This run uses the ASAP7 PDK with modified .lib files. The gates' delay, capacitance and power values were changed, so the results differ from those of the original ASAP7. The other PDK files (.lef, .gds, wire RC) are unchanged.

File: src/rtl/tft_pkg.sv
// tft_pkg: shared types and constants for the TFT SPI arbiter slice.
package tft_pkg;
    typedef enum logic [1:0] {IDLE, GRANT, DRAIN} arb_state_t;
    localparam int TFT_BYTE_W = 8;
    localparam int TFT_MAX_REQ = 8;
endpackage

File: src/rtl/tft_spi_arbiter_pick.sv
// arb_pick: combinational winner selection; TFT_ARB_RR_EN selects round-robin from ptr, else lowest index wins.
module arb_pick #(
    parameter int NUM_REQ = 4,
    parameter int IDX_W = $clog2(NUM_REQ)
) (
    input  logic [NUM_REQ-1:0] req,
    input  logic [IDX_W-1:0]   ptr,
    output logic [NUM_REQ-1:0] win,
    output logic [IDX_W-1:0]   win_idx
);
`ifdef TFT_ARB_RR_EN
    // Scan from the far end so the candidate closest to ptr is assigned last.
    always_comb begin
        win_idx = '0;
        for (int k = NUM_REQ - 1; k >= 0; k--)
            if (req[(int'(ptr) + k) % NUM_REQ]) win_idx = IDX_W'((int'(ptr) + k) % NUM_REQ);
    end
`else
    logic unused_ptr;
    assign unused_ptr = ^ptr;
    always_comb begin
        win_idx = '0;
        for (int k = NUM_REQ - 1; k >= 0; k--)
            if (req[k]) win_idx = IDX_W'(k);
    end
`endif
    assign win = |req ? NUM_REQ'(1) << win_idx : '0;
endmodule

File: src/rtl/tft_spi_arbiter.sv
// tft_spi_arbiter: frame-granular request/grant sharing of one tft_spi byte transmitter.
// Define TFT_ARB_RR_EN for round-robin arbitration; default is fixed priority (index 0 highest).
module tft_spi_arbiter
    import tft_pkg::*;
#(
    parameter int NUM_REQ = 4,
    parameter int IDX_W = $clog2(NUM_REQ)
) (
    input  logic                          clk,
    input  logic                          rst,
    input  logic [NUM_REQ-1:0]            req,
    input  logic [TFT_BYTE_W*NUM_REQ-1:0] req_data,
    input  logic [NUM_REQ-1:0]            req_dc,
    input  logic [NUM_REQ-1:0]            req_transmit,
    output logic [NUM_REQ-1:0]            grant,
    output logic [NUM_REQ-1:0]            req_busy,
    input  logic                          spi_busy,
    output logic [TFT_BYTE_W-1:0]         spi_data,
    output logic                          spi_dc,
    output logic                          spi_transmit,
    output logic [IDX_W-1:0]              owner,
    output logic                          owner_valid,
    output logic                          err
);
    arb_state_t state;
    logic [NUM_REQ-1:0] win;
    logic [IDX_W-1:0] win_idx, ptr;
    logic fwd;
`ifdef TFT_ARB_RR_EN
    always_ff @(posedge clk or negedge rst)
        if (!rst) ptr <= '0;
        else if (state == IDLE && |req) ptr <= IDX_W'((int'(win_idx) + 1) % NUM_REQ);
`else
    assign ptr = '0;
`endif
    arb_pick #(.NUM_REQ(NUM_REQ), .IDX_W(IDX_W)) u_pick (
        .req(req),
        .ptr(ptr),
        .win(win),
        .win_idx(win_idx)
    );
    always_ff @(posedge clk or negedge rst) begin
        if (!rst) begin
            state <= IDLE;
            grant <= '0;
            owner <= '0;
            err <= 1'b0;
        end else begin
            err <= err | (|(req_transmit & ~grant));
            case (state)
                IDLE: if (|req) begin
                    state <= GRANT;
                    grant <= win;
                    owner <= win_idx;
                end
                GRANT: if (!req[owner]) begin
                    state <= DRAIN;
                    grant <= '0;
                end
                DRAIN: if (!spi_busy) state <= IDLE;
                default: state <= IDLE;
            endcase
        end
    end
    assign fwd = state == GRANT;
    assign owner_valid = fwd;
    assign spi_transmit = fwd & req_transmit[owner];
    assign spi_dc = fwd & req_dc[owner];
    assign spi_data = fwd ? req_data[TFT_BYTE_W*owner +: TFT_BYTE_W] : '0;
    // grant is zero outside GRANT, so non-owners and idle/drain all see busy.
    assign req_busy = ~grant | {NUM_REQ{spi_busy}};
endmodule

File: config.mk
export PLATFORM = asap7
export DESIGN_NAME = tft_spi_arbiter
export DESIGN_NICKNAME = d
export VERILOG_FILES = /design/src/rtl/tft_pkg.sv /design/src/rtl/tft_spi_arbiter_pick.sv /design/src/rtl/tft_spi_arbiter.sv
export SDC_FILE = /design/constraint.sdc
export NUM_CORES = 1
export LEC_CHECK = 0
export ABC_AREA = 1
export BC_NLDM_LIB_FILES = /design/modified/asap7sc7p5t_AO_RVT_FF_nldm_211120.lib /design/modified/asap7sc7p5t_INVBUF_RVT_FF_nldm_220122.lib /design/modified/asap7sc7p5t_OA_RVT_FF_nldm_211120.lib /design/modified/asap7sc7p5t_SIMPLE_RVT_FF_nldm_211120.lib /design/modified/asap7sc7p5t_SEQ_RVT_FF_nldm_220123.lib
export BUFFER_PORTS_ARGS = -buffer_cell BUFx2_ASAP7_75t_R
export CORE_ASPECT_RATIO = 0.9
export CORE_UTILIZATION = 40
export CORNER = BC
export CTS_CLUSTER_SIZE = 12
export DETAILED_ROUTE_END_ITERATION = 10
export MAX_ROUTING_LAYER = M5
export PLACE_DENSITY_LB_ADDON = 0.15
export SETUP_SLACK_MARGIN = 10.0
export SYNTH_ARGS = -nofsm -noshare
export SYNTH_HDL_FRONTEND = slang
export SYNTH_SLANG_ARGS = --single-unit
File: constraint.sdc
# times in ps, capacitances in fF
create_clock -name clk -period 390 [get_ports clk]
set_clock_uncertainty 10 [all_clocks]
set_input_delay 39 -clock clk [delete_from_list [all_inputs] [get_ports clk]]
set_output_delay 39 -clock clk [all_outputs]
set_load 5 [all_outputs]
File: asap7_excerpts/config.mk
# Some lines of asap7/config.mk
# The design's config.mk overrides what is set with ?=.
export DONT_USE_CELLS          = *x1p*_ASAP7* *xp*_ASAP7*
export DONT_USE_CELLS          += SDF* ICG*
export IO_PLACER_H             ?= M4
export IO_PLACER_V             ?= M5
export PLACE_DENSITY ?= 0.60
export MIN_ROUTING_LAYER       ?= M2
export MIN_CLK_ROUTING_LAYER   ?= M4
export MAX_ROUTING_LAYER       ?= M7
File: asap7_excerpts/tech.lef
# Some lines of asap7/lef/asap7_tech_1x_201209.lef
LAYER M1
  TYPE ROUTING ;
  DIRECTION VERTICAL ;
  PITCH 0.036 ;
  WIDTH 0.018 ;
END M1
LAYER M2
  TYPE ROUTING ;
  DIRECTION HORIZONTAL ;
  WIDTH 0.018 ;
  PITCH 0.045 0.036 ;
END M2
LAYER M3
  TYPE ROUTING ;
  DIRECTION VERTICAL ;
  PITCH 0.036 ;
  WIDTH 0.018 ;
END M3
LAYER M4
  TYPE ROUTING ;
  DIRECTION HORIZONTAL ;
  PITCH 0.048 ;
  WIDTH 0.024 ;
END M4
LAYER M5
  TYPE ROUTING ;
  DIRECTION VERTICAL ;
  PITCH 0.048 ;
  WIDTH 0.024 ;
END M5
LAYER M6
  TYPE ROUTING ;
  DIRECTION HORIZONTAL ;
  PITCH 0.064 ;
  WIDTH 0.032 ;
END M6
LAYER M7
  TYPE ROUTING ;
  DIRECTION VERTICAL ;
  PITCH 0.064 ;
  WIDTH 0.032 ;
  TYPE ROUTING ;
  DIRECTION VERTICAL ;
END M7
# Some lines of asap7/lef/asap7sc7p5t_28_R_1x_220121a.lef
SITE asap7sc7p5t
  CLASS CORE ;
  SIZE 0.054 BY 0.270 ;
END asap7sc7p5t
File: asap7_excerpts/setRC.tcl
# Some lines of asap7/setRC.tcl
# Resistance in kohm and capacitance in fF, per um of wire. Final timing uses extracted values instead.
set_layer_rc -layer M2 -resistance 4.62311E-02 -capacitance 1.84542E-01
set_layer_rc -layer M3 -resistance 3.63251E-02 -capacitance 1.53955E-01
set_layer_rc -layer M4 -resistance 2.03083E-02 -capacitance 1.89434E-01
set_layer_rc -layer M5 -resistance 1.93005E-02 -capacitance 1.71593E-01
set_layer_rc -layer M6 -resistance 1.18619E-02 -capacitance 1.76146E-01
set_layer_rc -layer M7 -resistance 1.25311E-02 -capacitance 1.47030E-01
set_wire_rc -signal -resistance 3.23151E-02 -capacitance 1.73323E-01
set_wire_rc -clock -resistance 5.13971E-02 -capacitance 1.44549E-01
File: asap7_excerpts/modified/cells.lib
/* modified .lib: these are not the original PDK's values */
/* Excerpt of the modified library that the flow read. It holds, for a selection of cell families,
   the type with the most total area after synthesis (run 1). Some cells of the worst setup path
   after synthesis (run 1) are included. Delay tables are given for some arcs of that path, cut to
   the rows and columns near its slews and loads. Where several tables fit an arc's edges, the
   slowest sets its delay; tables that set no delay on this path are left out. Further tables are
   examples, with their first few index points only. All files have the units and conditions of the
   first. Everything else is left out. */
/* /design/modified/asap7sc7p5t_AO_RVT_FF_nldm_211120.lib (modified) */
library (asap7sc7p5t_AO_RVT_FF_nldm_211120) {
  delay_model : table_lookup;
  capacitive_load_unit (1,ff);
  leakage_power_unit : "1pW";
  time_unit : "1ps";
  voltage_unit : "1V";
  input_threshold_pct_fall : 50;
  input_threshold_pct_rise : 50;
  nom_voltage : 0.77;
  output_threshold_pct_fall : 50;
  output_threshold_pct_rise : 50;
  slew_lower_threshold_pct_fall : 10;
  slew_lower_threshold_pct_rise : 10;
  slew_upper_threshold_pct_fall : 90;
  slew_upper_threshold_pct_rise : 90;
  lu_table_template (delay_template_7x7_x1) {
    variable_1 : input_net_transition;
    variable_2 : total_output_net_capacitance;
  }
  power_lut_template (power_template_7x7_x1) {
    variable_1 : input_transition_time;
    variable_2 : total_output_net_capacitance;
  }
  cell (AOI21x1_ASAP7_75t_R) {
    area : 0.11664;
    leakage_power () {
      value : 138.963;
    }
    pin (Y) {
      direction : output;
      function : "(!A1 * !B) + (!A2 * !B)";
      timing () {
        related_pin : "A2";
        timing_sense : negative_unate;
        timing_type : combinational;
        cell_rise (delay_template_7x7_x1) {
          index_1 ("5, 10, 20");
          index_2 ("2.88, 5.76");
          values ( \
            "10.6427, 16.5648", \
            "11.6322, 17.5516", \
            "13.5779, 19.5558" \
          );
        }
      }
      internal_power () {
        related_pin : "B";
        when : "(!A1 * !A2)";
        rise_power (power_template_7x7_x1) {
          index_1 ("5, 10");
          index_2 ("0.36, 0.72, 1.44");
          values ( \
            "0.337792, 0.342765, 0.347934", \
            "0.332107, 0.334866, 0.339734" \
          );
        }
      }
    }
    pin (A1) {
      direction : input;
      capacitance : 0.905047;
    }
    pin (A2) {
      direction : input;
      capacitance : 0.795532;
    }
    pin (B) {
      direction : input;
      capacitance : 0.906383;
    }
  }
}
/* /design/modified/asap7sc7p5t_INVBUF_RVT_FF_nldm_220122.lib (modified) */
library (asap7sc7p5t_INVBUF_RVT_FF_nldm_211120) {
  lu_table_template (delay_template_7x7_x1) {
    variable_1 : input_net_transition;
    variable_2 : total_output_net_capacitance;
  }
  cell (BUFx2_ASAP7_75t_R) {
    area : 0.0729;
    leakage_power () {
      value : 160.041;
    }
    pin (Y) {
      direction : output;
      function : "A";
      timing () {
        related_pin : "A";
        timing_sense : positive_unate;
        timing_type : combinational;
        cell_rise (delay_template_7x7_x1) {
          index_1 ("5, 10, 20, 40");
          index_2 ("5.76, 11.52");
          values ( \
            "12.703, 17.8246", \
            "13.7184, 18.8391", \
            "15.5056, 20.6256", \
            "18.0119, 23.1807" \
          );
        }
      }
    }
    pin (A) {
      direction : input;
      capacitance : 0.55396;
    }
  }
  cell (INVx1_ASAP7_75t_R) {
    area : 0.04374;
    leakage_power () {
      value : 36.8563;
    }
    pin (Y) {
      direction : output;
      function : "!A";
      timing () {
        related_pin : "A";
        timing_sense : negative_unate;
        timing_type : combinational;
        cell_rise (delay_template_7x7_x1) {
          index_1 ("20, 40, 80");
          index_2 ("1.44, 2.88");
          values ( \
            "8.66595, 12.0557", \
            "11.5396, 16.0805", \
            "15.5926, 21.6457" \
          );
        }
      }
    }
    pin (A) {
      direction : input;
      capacitance : 0.512787;
    }
  }
}
/* /design/modified/asap7sc7p5t_OA_RVT_FF_nldm_211120.lib (modified) */
library (asap7sc7p5t_OA_RVT_FF_nldm_211120) {
  lu_table_template (delay_template_7x7_x1) {
    variable_1 : input_net_transition;
    variable_2 : total_output_net_capacitance;
  }
  power_lut_template (power_template_7x7_x1) {
    variable_1 : input_transition_time;
    variable_2 : total_output_net_capacitance;
  }
  cell (OA21x2_ASAP7_75t_R) {
    area : 0.10206;
    pin (Y) {
      direction : output;
      function : "(A1 * B) + (A2 * B)";
      timing () {
        related_pin : "B";
        timing_sense : positive_unate;
        timing_type : combinational;
        when : "(A1 * !A2)";
        cell_rise (delay_template_7x7_x1) {
          index_1 ("10, 20, 40, 80");
          index_2 ("1.44, 2.88");
          values ( \
            "15.4248, 17.7192", \
            "17.0384, 19.3296", \
            "19.5417, 21.8926", \
            "23.1445, 25.5427" \
          );
        }
      }
    }
    pin (A1) {
      direction : input;
      capacitance : 0.550338;
    }
    pin (A2) {
      direction : input;
      capacitance : 0.577156;
    }
    pin (B) {
      direction : input;
      capacitance : 0.566326;
    }
  }
  cell (OAI21x1_ASAP7_75t_R) {
    area : 0.11664;
    leakage_power () {
      value : 111.721;
    }
    pin (Y) {
      direction : output;
      function : "(!A1 * !A2) + (!B)";
      timing () {
        related_pin : "B";
        timing_sense : negative_unate;
        timing_type : combinational;
        when : "(!A1 * A2)";
        cell_fall (delay_template_7x7_x1) {
          index_1 ("5, 10");
          index_2 ("0.72, 1.44");
          values ( \
            "5.77353, 7.15314", \
            "7.0057, 8.43053" \
          );
        }
      }
      internal_power () {
        related_pin : "B";
        when : "(!A1 * A2)";
        rise_power (power_template_7x7_x1) {
          index_1 ("5, 10, 20");
          index_2 ("0.72, 1.44");
          values ( \
            "0.421431, 0.42958", \
            "0.411668, 0.416585", \
            "0.411785, 0.415517" \
          );
        }
      }
    }
    pin (A1) {
      direction : input;
      capacitance : 1.1029;
    }
    pin (A2) {
      direction : input;
      capacitance : 0.960239;
    }
    pin (B) {
      direction : input;
      capacitance : 1.22721;
    }
  }
}
/* /design/modified/asap7sc7p5t_SIMPLE_RVT_FF_nldm_211120.lib (modified) */
library (asap7sc7p5t_SIMPLE_RVT_FF_nldm_250407) {
  lu_table_template (delay_template_7x7) {
    variable_1 : input_net_transition;
    variable_2 : total_output_net_capacitance;
  }
  cell (AND2x2_ASAP7_75t_R) {
    area : 0.08748;
    cell_leakage_power : 131.601;
    leakage_power () {
      value : 131.601;
    }
    pin (Y) {
      direction : output;
      function : "(A * B)";
      timing () {
        related_pin : "A";
        timing_sense : positive_unate;
        timing_type : combinational;
        cell_rise (delay_template_7x7) {
          index_1 ("5, 10");
          index_2 ("1.44, 2.88, 5.76");
          values ( \
            "12.6074, 14.7662, 18.4901", \
            "13.4489, 15.6056, 19.3246" \
          );
        }
      }
    }
    pin (A) {
      direction : input;
      capacitance : 0.52594;
    }
    pin (B) {
      direction : input;
      capacitance : 0.53662;
    }
  }
  cell (NAND2x1_ASAP7_75t_R) {
    area : 0.08748;
    cell_leakage_power : 68.6414;
    leakage_power () {
      value : 68.6414;
    }
    pin (Y) {
      direction : output;
      function : "(!A) + (!B)";
      timing () {
        related_pin : "A";
        timing_sense : negative_unate;
        timing_type : combinational;
        cell_rise (delay_template_7x7) {
          index_1 ("5, 10");
          index_2 ("0.72, 1.44, 2.88");
          values ( \
            "8.53043, 10.7329, 15.0142", \
            "10.3334, 12.549, 16.8595" \
          );
        }
      }
    }
    pin (A) {
      direction : input;
      capacitance : 0.722917;
    }
    pin (B) {
      direction : input;
      capacitance : 0.723969;
    }
  }
  cell (NOR2x1_ASAP7_75t_R) {
    area : 0.08748;
    cell_leakage_power : 87.6172;
    leakage_power () {
      value : 87.6172;
    }
    pin (Y) {
      direction : output;
      function : "(!A * !B)";
      timing () {
        related_pin : "A";
        timing_sense : negative_unate;
        timing_type : combinational;
        cell_rise (delay_template_7x7) {
          index_1 ("5, 10, 20");
          index_2 ("0.72, 1.44");
          values ( \
            "5.21697, 6.66946", \
            "6.15405, 7.6529", \
            "7.36131, 9.14835" \
          );
        }
      }
    }
    pin (A) {
      direction : input;
      capacitance : 1.06765;
    }
    pin (B) {
      direction : input;
      capacitance : 1.08211;
    }
  }
  cell (TIEHIx1_ASAP7_75t_R) {
    area : 0.04374;
    cell_leakage_power : 1.04646;
    leakage_power () {
      value : 1.04646;
    }
    pin (H) {
      direction : output;
      function : "1";
    }
  }
}
/* /design/modified/asap7sc7p5t_SEQ_RVT_FF_nldm_220123.lib (modified) */
library (asap7sc7p5t_SEQ_RVT_FF_nldm_220123) {
  lu_table_template (delay_template_7x7) {
    variable_1 : input_net_transition;
    variable_2 : total_output_net_capacitance;
  }
  power_lut_template (passive_power_template_7x1) {
    variable_1 : input_transition_time;
  }
  cell (DFFASRHQNx1_ASAP7_75t_R) {
    area : 0.37908;
    leakage_power () {
      value : 236.432;
    }
    pin (QN) {
      direction : output;
      function : "IQN";
      timing () {
        related_pin : "CLK";
        timing_sense : non_unate;
        timing_type : rising_edge;
        cell_fall (delay_template_7x7) {
          index_1 ("5, 10");
          index_2 ("1.44, 2.88");
          values ( \
            "47.3156, 54.7052", \
            "49.1141, 56.5046" \
          );
        }
      }
    }
    pin (CLK) {
      direction : input;
      capacitance : 0.427679;
      internal_power () {
        when : "(!D * !RESETN * !SETN * !QN)";
        rise_power (passive_power_template_7x1) {
          index_1 ("5, 10, 20");
          values ( \
            "0.28098, 0.276914, 0.272976" \
          );
        }
      }
    }
    pin (D) {
      direction : input;
      capacitance : 0.529915;
    }
    pin (RESETN) {
      direction : input;
      capacitance : 0.682473;
    }
    pin (SETN) {
      direction : input;
      capacitance : 0.989791;
    }
    ff (IQN,IQNN) {
      clear : "!SETN";
      clocked_on : "CLK";
      next_state : "!D";
      preset : "!RESETN";
    }
  }
}
(results with the modified .lib)
# Use of the excerpt's cells after synthesis (run 1)
synth_cell_usage:
  columns: ["cell", "count", "total_area_um2"]
  rows:
  - ["DFFASRHQNx1", 9, 3.412]
  - ["OAI21x1", 21, 2.449]
  - ["OA21x2", 22, 2.245]
  - ["AOI21x1", 17, 1.983]
  - ["NOR2x1", 16, 1.400]
  - ["INVx1", 18, 0.787]
  - ["NAND2x1", 7, 0.612]
  - ["BUFx2", 8, 0.583]
  - ["AND2x2", 1, 0.087]
  - ["TIEHIx1", 1, 0.044]
  - ["types not in the excerpt (7)", 18, 2.187]
  - ["all cells", 138, 15.790]

# Worst setup path after synthesis (run 1), arc by arc
# OpenSTA, ideal clock, no wires.
synth_path_start:
  kind: "reg-to-output"
  launch_clk_at_ps: 0.0
synth_path_arcs:
  columns: ["cell", "pins", "edge_in_out", "input_transition_ps", "fanout", "load_fF", "arc_delay_ps"]
  rows:
  - ["DFFASRHQNx1", "CLK to QN", "rise to fall", 0.0, 4, 2.53, 51.1]
  - ["INVx1", "A to Y", "fall to rise", 29.2, 3, 2.03, 11.6]
  - ["BUFx2", "A to Y", "rise to rise", 14.4, 10, 10.10, 18.4]
  - ["OA21x2", "B to Y", "rise to rise", 21.6, 1, 1.23, 16.9]
  - ["OAI21x1", "B to Y", "rise to fall", 7.5, 1, 0.80, 6.5]
  - ["AOI21x1", "A2 to Y", "fall to rise", 9.6, 1, 5.00, 15.9]
synth_capture:
  arrival_ps: 120.4
  t_required_ps: 341.0
  setup_slack_ps: 220.6

(results with the modified .lib)
==> results of run 1 <==
==> registers in the layout, summed over array words and instances (netlist names) <==
signal and cells:
state 2, err 1, owner 2, grant 4
==> where the power goes <==
part           total [mW]  switching (mW)  internal [mW]
clock              0.0359          0.0122         0.0237
sequential         0.0754          0.0276         0.0478
combinational       0.374           0.227          0.147
==> kinds of logic after synthesis <==
group / synth area share (%)
AND/OR/NAND/NOR: 21.1
AO/OA/AOI/OAI: 46.7
flip-flops: 21.6
other: 0.277
buffers and inverters: 10.3
==> worst reg2reg max path, delay by kind of cell (launching register included) <==
family / cells / stage delay, ps
simple gates: 4 / 58
flops: 1 / 103
buf+inv: 1 / 41
compound gates: 1 / 23
==> placed cells by master (no fill, tap or decap) <==
master and n:
BUFx12 1, AOI22x1 1, OAI21x1 21, INVx1 18
AND2x2 1, NAND2x1 7, BUFx2 72, AOI221x1 1
DFFASRHQNx1 9, NOR2x2 4, TIEHIx1 9, AOI21x1 17
INVx2 2, NOR3x1 4, OA21x2 22, INVx3 2
NOR2x1 16, AO21x1 4
==> metrics by stage <==
step / hold WS, ps / std cells / area, µm²
floorplan: 9.22 / 146 / 16.1
global placement: 24.7 / 248 / 21.7
detailed placement: 25.0 / 248 / 21.7
CTS: 5.90 / 253 / 22.3
global route: 5.75 / 253 / 22.3
finish: 5.63 / 253 / 22.3
==> per-layer routing <==
| layer | vias up | track usage [%] | routed length (µm) |
|---|---|---|---|
| M1 | 592 | - | - |
| M2 | 704 | 12.8 | 126 |
| M3 | 91 | 17.0 | 205 |
| M4 | 50 | 2.64 | 25 |
| M5 | 0 | 4.13 | 34 |
| M6 | 0 | - | 0 |
| M7 | - | - | 0 |
==> path summary, 6_finish.rpt <==
kind	startpoint	endpoint
max in group asynchronous	rst	owner[1]
min reg2reg	err	err
max reg2reg	owner[0]	grant[3]
max	owner[0]	spi_data[4]
min	rst	grant[2]
min in group clk	req_transmit[3]	err
==> what timing repair did <==
action | CTS | global route
setup buffers | 0 | 0
hold buffers | 1 | 0
hold endpoints to repair | 9 | 0
==> cell type report <==
cell class | instances | area share, %
well taps | 42 | 5.50
tie cells | 9 | 1.77
flip-flops and latches | 9 | 15.3
inverters | 22 | 4.72
clock buffers | 4 | 2.03
repair buffers | 69 | 22.6
multi-input cells | 98 | 48.1
==> results.ini, run 1 <==
[status]
status=complete, no violations

[synthesis]
synth_ff_type=DFFASRHQNx1
yosysTopAreaCell=DFFASRHQNx1
ys_async_sr_fraction_pct=100
yosysWarnings=1
synthCells=138
synth_most_common_cell=OA21x2
synth_area_leaders=DFFASRHQNx1 (22%), OAI21x1 (16%), OA21x2 (14%)
yosysSeqAreaShare_pct=21.6
synth_top_area_share_pct=21.6
avgSynthCellArea_um2=0.114
netlist_top_cells_count=OA21x2 (22), OAI21x1 (21), INVx1 (18)
synth_seq_cells=9
synth_area_um2=15.8
yosysUniqueCellTypes=17

[clock_tree]
clk_pin_slew_worst_paths_ps=9
cts_tree=done
cts_buffers=3
insertion_delay_ps=18
post_cts_resized=0
htree_levels=1
clockRootBuffer=BUFx2
cts_max_path_buffers=2
cts.sinks=9

[power_and_ir_drop]
totalPowerFinal_mw=0.485
powerDensity_nw_per_um2=21800
p_leak_nw=17.3
ir_drop_uv=4850

[setup_path]
reg2reg_slack_ps=140
cp.required_ps=341
crit_type=reg -> out
critical_path_arrival_ps=206
endpoint_kind=primary output
cp.depth=4
max_stage_delay_ps=103
cp_max_fo=24
cp-start-kind=register
r2r_cells=6
cp_top_family=flip-flops
crit_buf_inv=2
path_cells=INVx3 > OAI21x1 > AOI21x1 > BUFx2
cpMaxStageDelayCell=DFFASRHQNx1

[timing]
maxSlewViolCount=0
finalHoldViolations=0
rsz0062_at_grt=no
final.setup.worst_slack_ps=135
fin_tns_setup_ps=0
setup_violations=0
tightest_slew_ps=136
max-slew-margin-rel_pct=57.6
finalCriticalPeriod_ps=255
fmax_mhz=3930
finalCritPeriodShare_pct=65.3

[routing]
drt_iter0_drc=27
avgRoutedWirePerCell_um=1.55
drtAntennaViolNets=0
vias=1437
drt_pass1_iterations=2
vias_per_cell=5.68
drc_errors=0
wirelength_um=392

[run]
drv_cap=0

[min_path]
worst_hold_path_type=in -> async

[final_layout]
area_delta_synth_final_pct=41.0
final_core_util_pct=59.6
final_nets=259
seqCellArea_um2=3.41
fillers=219
drive_above_1_share_pct=49.3
multi_input_area_um2=10.7
antennaDiodeCount=0

[placed_design]
place_ws_ps=144
gp_congestion=0.586
dp_hpwl_um=346
port-buffer-count=68

[floorplan]
ios=69
die_h_um=7.96
rows=21
die_width_um=8.62
start_util_pct=42.3
die_area_um2=68.6
design.core.area_um2=37.4

[global_routing]
grt_pass1_wl_um=657
first_global_vias=1556
track_usage_pct=9.78
grt_max_degree=25
grt_overflow=0

No activity file was read; power rests on OpenSTA's default activity.
==> inputs of run 2 (changes only) <==
clock period = 220 ps   (was 390 ps; I/O delays follow)
(results with the modified .lib)
==> run 2 against run 1 <==
- register-to-register slack worse by 96 ps
- clock power about the same
- clock-buffer cell count shrank 1
- first-iteration DRC count decreased by 59%
- core utilization is 0.94 points higher
- critical path depth grew 2
- sequential share of layout area shrank 0.24 points
- highest routed layer unchanged
==> results.ini, run 2 (same netlist as run 1, synthesis figures left out) <==
[setup_path]
critical_path_arrival_ps=148  ; was 206 ps
cp_max_fo=13  ; was 24
cp-start-kind=register  ; unchanged
r2r_end=grant[0]  ; was grant[3]
r2r-start=owner[0]  ; unchanged
r2r_cells=7  ; was 6
reg2reg_slack_ps=44  ; was 140 ps
endpoint_kind=primary output  ; unchanged
cp.required_ps=188  ; was 341 ps
crit_type=reg -> out  ; unchanged

[clock_tree]
cts_max_path_buffers=2  ; unchanged
cts.sinks=9  ; unchanged
cts_buffers=3  ; unchanged
htree_levels=1  ; unchanged
cts_tree=done  ; unchanged
clockRootBuffer=BUFx2  ; unchanged
clk_pin_slew_worst_paths_ps=8  ; was 9 ps
cts_setup_buffers=0  ; unchanged
insertion_delay_ps=18  ; about the same

[final_layout]
top_regs=grant (4), owner (2), state (2)  ; unchanged
largest_reg_flops=4  ; unchanged
antennaDiodeCount=0  ; unchanged
multi_input_area_um2=10.7  ; unchanged
area_delta_synth_final_pct=43.2  ; was 41.0%
layout_commonest_cell=BUFx2  ; unchanged
seqCellArea_um2=3.41  ; unchanged
layout_common_cells=BUFx2 (77), OA21x2 (22), OAI21x1 (21)  ; was BUFx2 (72), OA21x2 (22), OAI21x1 (21)
final_core_util_pct=60.5  ; was 59.6%
final_nets=266  ; was 259
drive_above_1_share_pct=50.5  ; was 49.3%
fillers=246  ; was 219
largest_register=grant  ; unchanged

[timing]
fmax_mhz=5560
finalCriticalPeriod_ps=180
finalCritPeriodShare_pct=81.8
setup_violations=0  ; unchanged
max-slew-margin-rel_pct=83.8  ; was 57.6%
rsz0062_at_grt=no  ; unchanged
tightest_slew_ps=51.7  ; was 136 ps
maxSlewViolCount=0  ; unchanged
fin_tns_setup_ps=0  ; unchanged
finalHoldViolations=0  ; unchanged

[global_routing]
track_usage_pct=9.75  ; was 9.78%
grt_pass1_wl_um=662  ; was 657 µm
grt_overflow=0  ; unchanged
first_global_vias=1605  ; was 1556
grt_max_degree=24  ; was 25

[power_and_ir_drop]
totalPowerFinal_mw=0.835  ; was 0.485 mW
ir_drop_uv=8630  ; was 4850 µV
p_leak_nw=17.8  ; was 17.3 nW
powerDensity_nw_per_um2=36900  ; was 21800 nW/µm²

[placed_design]
port-buffer-count=68  ; unchanged
gp_congestion=0.578  ; was 0.586
dp_hpwl_um=330  ; was 346 µm

[min_path]
hp-start=spi_busy
worst_hold_path_type=in -> reg  ; was in -> async
whs_path_depth=2
hold_end=state[1]

[floorplan]
ios=69  ; unchanged
start_util_pct=42.3  ; unchanged
design.core.area_um2=37.4  ; unchanged
die_width_um=8.62  ; unchanged
die_area_um2=68.6  ; unchanged
rows=21  ; unchanged
die_h_um=7.96  ; unchanged

[routing]
avgRoutedWirePerCell_um=1.44  ; was 1.55 µm
wirelength_um=375  ; was 392 µm
drtAntennaViolNets=0  ; unchanged
vias=1471  ; was 1437
drt_pass1_iterations=2  ; unchanged
drt_iter0_drc=11  ; was 27
drc_errors=0  ; unchanged
vias_per_cell=5.66  ; was 5.68

[status]
status=complete, no violations  ; unchanged

[run]
drv_cap=0  ; unchanged

-- run 2: final cells by class --
cell class / instances / area share, %
multi-input cells: 98 / 47.3
flip-flops and latches: 9 / 15.1
inverters: 22 / 4.64
clock inverters: 1 / 0.193
tie cells: 9 / 1.74
clock buffers: 3 / 0.967
repair buffers: 76 / 24.6
well taps: 42 / 5.42
-- run 2: power by group --
group / leakage [nW] / total (mW) / internal, mW / switching, mW
clock network: 0.258 / 0.0357 / 0.0169 / 0.0188
registers: 1.29 / 0.107 / 0.0849 / 0.0217
logic: 16.2 / 0.693 / 0.264 / 0.428
total: 17.8 / 0.835 / 0.366 / 0.469
-- run 2: per-layer routing --
layer	part of all wire, %	routed length (µm)	vias to the layer above	track usage, %
M5	11	42	0	5.19
M4	6.9	26	53	3.06
M3	48	179	89	15.4
M7	0	0	-	-
M2	34	126	723	13.3
M6	0	0	0	-
M1	-	-	606	-
-- run 2: worst max-delay path, stage by stage (launching register included) --
cell and delay (ps):
DFFASRHQNx1 43, BUFx3 15, INVx1 22, OA21x2 20, OAI21x1 7, AOI21x1 7, BUFx2 13
-- run 2: per-stage QoR --
| step | hold WS [ps] | area, µm² | setup WS [ps] | cells |
|---|---|---|---|---|
| 2_1_floorplan | -7.78 | 16.1 | 62.3 | 146 |
| 3_3_place_gp | 7.60 | 21.9 | 49.6 | 250 |
| 3_5_place_dp | 8.60 | 21.9 | 47.2 | 250 |
| 4_1_cts | 0.0127 | 22.5 | 39.7 | 258 |
| 5_1_grt | 2.33 | 22.6 | 33.9 | 260 |
| 6_report | 3.04 | 22.6 | 40.0 | 260 |
-- run 2: repair_timing --
action	CTS	global route
endpoints found under the setup margin	0	0
hold buffers	4	2
hold endpoints to repair	10	1
resized for setup	0	0
-- run 2: how the worst max path moves through the flow --
| stage | start | endpoint | slack (ps) |
|---|---|---|---|
| after detailed placement | owner[0] | grant[0] | 47 |
| after global routing | owner[1] | spi_data[1] | 34 |
| after floorplan | owner[0] | grant[3] | 62 |
| final | owner[1] | spi_data[2] | 40 |
| after global placement | owner[0] | grant[0] | 50 |
| after CTS | owner[1] | spi_data[7] | 40 |
==> inputs of run 3 (changes only) <==
ABC_AREA = 0   (was 1)
clock period = 155 ps   (was 220 ps; I/O delays follow)
(results with the modified .lib)
==> run 3 against run 2 <==
- the run now ends with setup timing unresolved
- sequential share of layout area increased by 0.16 points
- largest power group unchanged
- via count increased by 0.68%
- highest routed layer unchanged
- synthesized cell count shrank 9.4%
- critical endpoint is now spi_data[3]
- flip-flop and latch count unchanged
==> results.ini, run 3 <==
[clock_tree]
cts_buffers=3  ; unchanged
cts.sinks=9  ; unchanged
cts_tree=done  ; unchanged
insertion_delay_ps=18  ; about the same
htree_levels=1  ; unchanged
clockRootBuffer=BUFx2  ; unchanged
cts_max_path_buffers=2  ; unchanged
clk_pin_slew_worst_paths_ps=8  ; about the same

[routing]
wirelength_um=388  ; was 375 µm
vias_per_cell=5.76  ; was 5.66
drc_errors=0  ; unchanged
vias=1481  ; was 1471
drt_iter0_drc=12  ; was 11
avgRoutedWirePerCell_um=1.51  ; was 1.44 µm
drtAntennaViolNets=0  ; unchanged
drt_pass1_iterations=3  ; was 2

[floorplan]
die_area_um2=61.5  ; was 68.6 µm²
die_h_um=7.54  ; was 7.96 µm
die_width_um=8.16  ; was 8.62 µm
rows=20  ; was 21
design.core.area_um2=33.0  ; was 37.4 µm²
ios=69  ; unchanged
start_util_pct=41.4  ; was 42.3%

[setup_path]
endpoint_kind=primary output  ; unchanged
cp_top_family=flip-flops  ; was buffers and inverters
path_cells=BUFx3 > AND2x4 > AO21x1 > OR2x2 > OA211x2 > BUFx6f  ; was BUFx3 > INVx1 > OA21x2 > OAI21x1 > AOI21x1 > BUFx2
crit_buf_inv=2  ; was 3
critical_path_arrival_ps=161  ; was 148 ps
cpMaxStageDelayCell=DFFASRHQNx1  ; unchanged
r2r-start=owner[0]  ; unchanged
reg2reg_slack_ps=-10  ; was 44 ps
cp-start-kind=register  ; unchanged
max_stage_delay_ps=52  ; was 43 ps
cp_max_fo=7  ; was 13
r2r_end=grant[1]  ; was grant[0]
cp.required_ps=130  ; was 188 ps
r2r_cells=6  ; was 7
crit_type=reg -> out  ; unchanged

[synthesis]
synth_area_leaders=DFFASRHQNx1 (25%), AND2x2 (16%), AO21x1 (14%)  ; was DFFASRHQNx1 (22%), OAI21x1 (16%), OA21x2 (14%)
yosysUniqueCellTypes=21  ; was 17
synth_most_common_cell=AND2x2  ; was OA21x2
yosysTopAreaCell=DFFASRHQNx1  ; unchanged
synth_area_um2=13.6  ; was 15.8 µm²
ys_async_sr_fraction_pct=100  ; unchanged
yosysSeqAreaShare_pct=25.0  ; was 21.6%
netlist_top_cells_count=AND2x2 (25), AO21x1 (22), OR2x2 (14)  ; was OA21x2 (22), OAI21x1 (21), INVx1 (18)
synth_top_area_share_pct=25.0  ; was 21.6%
synth_seq_cells=9  ; unchanged
avgSynthCellArea_um2=0.109  ; was 0.114 µm²
synthCells=125  ; was 138
yosysWarnings=1  ; unchanged
synth_ff_type=DFFASRHQNx1  ; unchanged

[global_routing]
track_usage_pct=10.1  ; was 9.75%
grt_pass1_wl_um=632  ; was 662 µm
grt_overflow=0  ; unchanged
grt_max_degree=19  ; was 24
first_global_vias=1510  ; was 1605

[final_layout]
finalInstanceArea_um2=22.4  ; was 22.6 µm²
fillers=213  ; was 246
antennaDiodeCount=0  ; unchanged
final_core_util_pct=67.9  ; was 60.5%
largest_register=grant  ; unchanged
area_delta_synth_final_pct=64.0  ; was 43.2%
top_regs=grant (4), owner (2), state (2)  ; unchanged
layout_commonest_cell=BUFx2  ; unchanged
largest_reg_flops=4  ; unchanged
final_nets=265  ; was 266
drive_above_1_share_pct=68.2  ; was 50.5%
layout_common_cells=BUFx2 (69), AO21x1 (22), AND2x2 (21)  ; was BUFx2 (77), OA21x2 (22), OAI21x1 (21)

[placed_design]
place_area_um2=20.3  ; was 21.9 µm²
dp_hpwl_um=312  ; was 330 µm
place_ws_ps=-13.9  ; was 47.2 ps
gp_congestion=0.538  ; was 0.578
port-buffer-count=68  ; unchanged

[power_and_ir_drop]
ir_drop_uv=10400  ; was 8630 µV
power_switching_mw=0.497  ; was 0.469 mW
pwr-share-comb_pct=83.3  ; was 83.0%
intPower_mw=0.622  ; was 0.366 mW
totalPowerFinal_mw=1.12  ; was 0.835 mW
sequentialPowerShare_pct=12.1  ; was 12.8%
swShare_pct=44.4  ; was 56.1%
powerDensity_nw_per_um2=50000  ; was 36900 nW/µm²
pwr-share-clk_pct=4.6  ; was 4.3%
p_leak_nw=23.2  ; was 17.8 nW

[timing]
setup_violations=16  ; was 0
fmax_mhz=5350
finalHoldViolations=0  ; unchanged
final.setup.worst_slack_ps=-31.9  ; was 40.0 ps
finalCritPeriodShare_pct=121
finalCriticalPeriod_ps=187
tightest_slew_ps=31.6  ; was 51.7 ps
rsz0062_at_grt=yes  ; was no
max-slew-margin-rel_pct=90.1  ; was 83.8%
maxSlewViolCount=0  ; unchanged
worst_hold_slack_ps=2.38  ; was 3.04 ps

[min_path]
whs_path_depth=3  ; was 2
hp-start=req[3]  ; was spi_busy
worst_hold_path_type=in -> reg  ; unchanged
hold_end=grant[3]  ; was state[1]

[run]
drv_cap=0  ; unchanged

[status]
failed_checks=setup timing
status=complete, but fails checks  ; was complete, no violations

run 3: changes by cell type in the layout (fill, tap and decap cells not counted), sizes merged, moves of 3 or more:
cell / delta
AO21: +19
BUF: +14
AO32: +3
INV: -9
NAND2: -3
OAI21: -19
OR2: +14
AND2: +24
OA21: -22
NOR3: -4
OA211: +13
AOI21: -17
NOR2: -18
run 3: what timing repair did:
action / 4_1_cts / 5_1_grt
hold buffers: 8 / 0
gates resized for setup: 23 / 1
setup buffers: 2 / 1
endpoints found under the setup margin: 16 / 17
pin swaps: 4 / 4
cloned: 0 / 0
endpoints found under the hold margin: 13 / 0
run 3: layer usage:
layer  share of wire, %  routed length, µm  GRT usage (%)
M2                   36                138           16.0
M3                   48                188           15.5
M4                  7.0                 27           1.95
M5                  8.5                 33           4.29
M6                    0                  0              -
M7                    0                  0              -
run 3: kinds of logic (layout without fill, tap and decap cells):
logic type,count (synthesis),in the layout,share of synthesized area (%)
and+or+nand+nor,48,48,30.9
AOI/OAI and AO/OA,44,44,33.5
DFF,9,9,25.0
buffers and inverters,23,107,10.3
other,1,9,0.321
run 3: through the flow:
stage               TNS, ps  instances
global placement       -137        242
floorplan              -173        133
CTS                    -350        256
detailed placement     -168        242
global route           -405        257
finish                 -345        257
run 3: worst min-delay path, delay by kind of cell:
kind                   cells  cell delay (ps)
AO/OA/AOI/OAI              1               11
AND/OR/NAND/NOR            1                9
buffers and inverters      1                8
run 3: worst max path at each step:
stage | from | end | slack (ps) | cells after the start
finish | owner[0] | spi_data[3] | -32 | 6
global route | owner[0] | spi_data[3] | -35 | 6
CTS | owner[0] | spi_transmit | -32 | 6
detailed placement | owner[0] | spi_transmit | -14 | 6
global placement | owner[0] | spi_data[4] | -11 | 6
floorplan | owner[0] | spi_data[1] | -17 | 5
run 3: final cells by class:
type | instances | area [µm²] | area share, %
Tie cell | 9 | 0.394 | 1.76
Inverter | 13 | 0.569 | 2.54
Tap cell | 40 | 1.17 | 5.21
Multi-Input combinational cell | 92 | 9.03 | 40.3
Timing Repair Buffer | 90 | 7.55 | 33.7
Clock inverter | 1 | 0.0437 | 0.195
Sequential cell | 9 | 3.41 | 15.2
Clock buffer | 3 | 0.219 | 0.977
run 3: power groups by stage:
stage	sequential, mW	clock [mW]	combinational (mW)
floorplan	0.138	0	0.627
global placement	0.136	0	0.810
detailed placement	0.136	0	0.816
CTS	0.137	0.0518	0.924
global route	0.138	0.0548	0.966
finish	0.136	0.0515	0.931
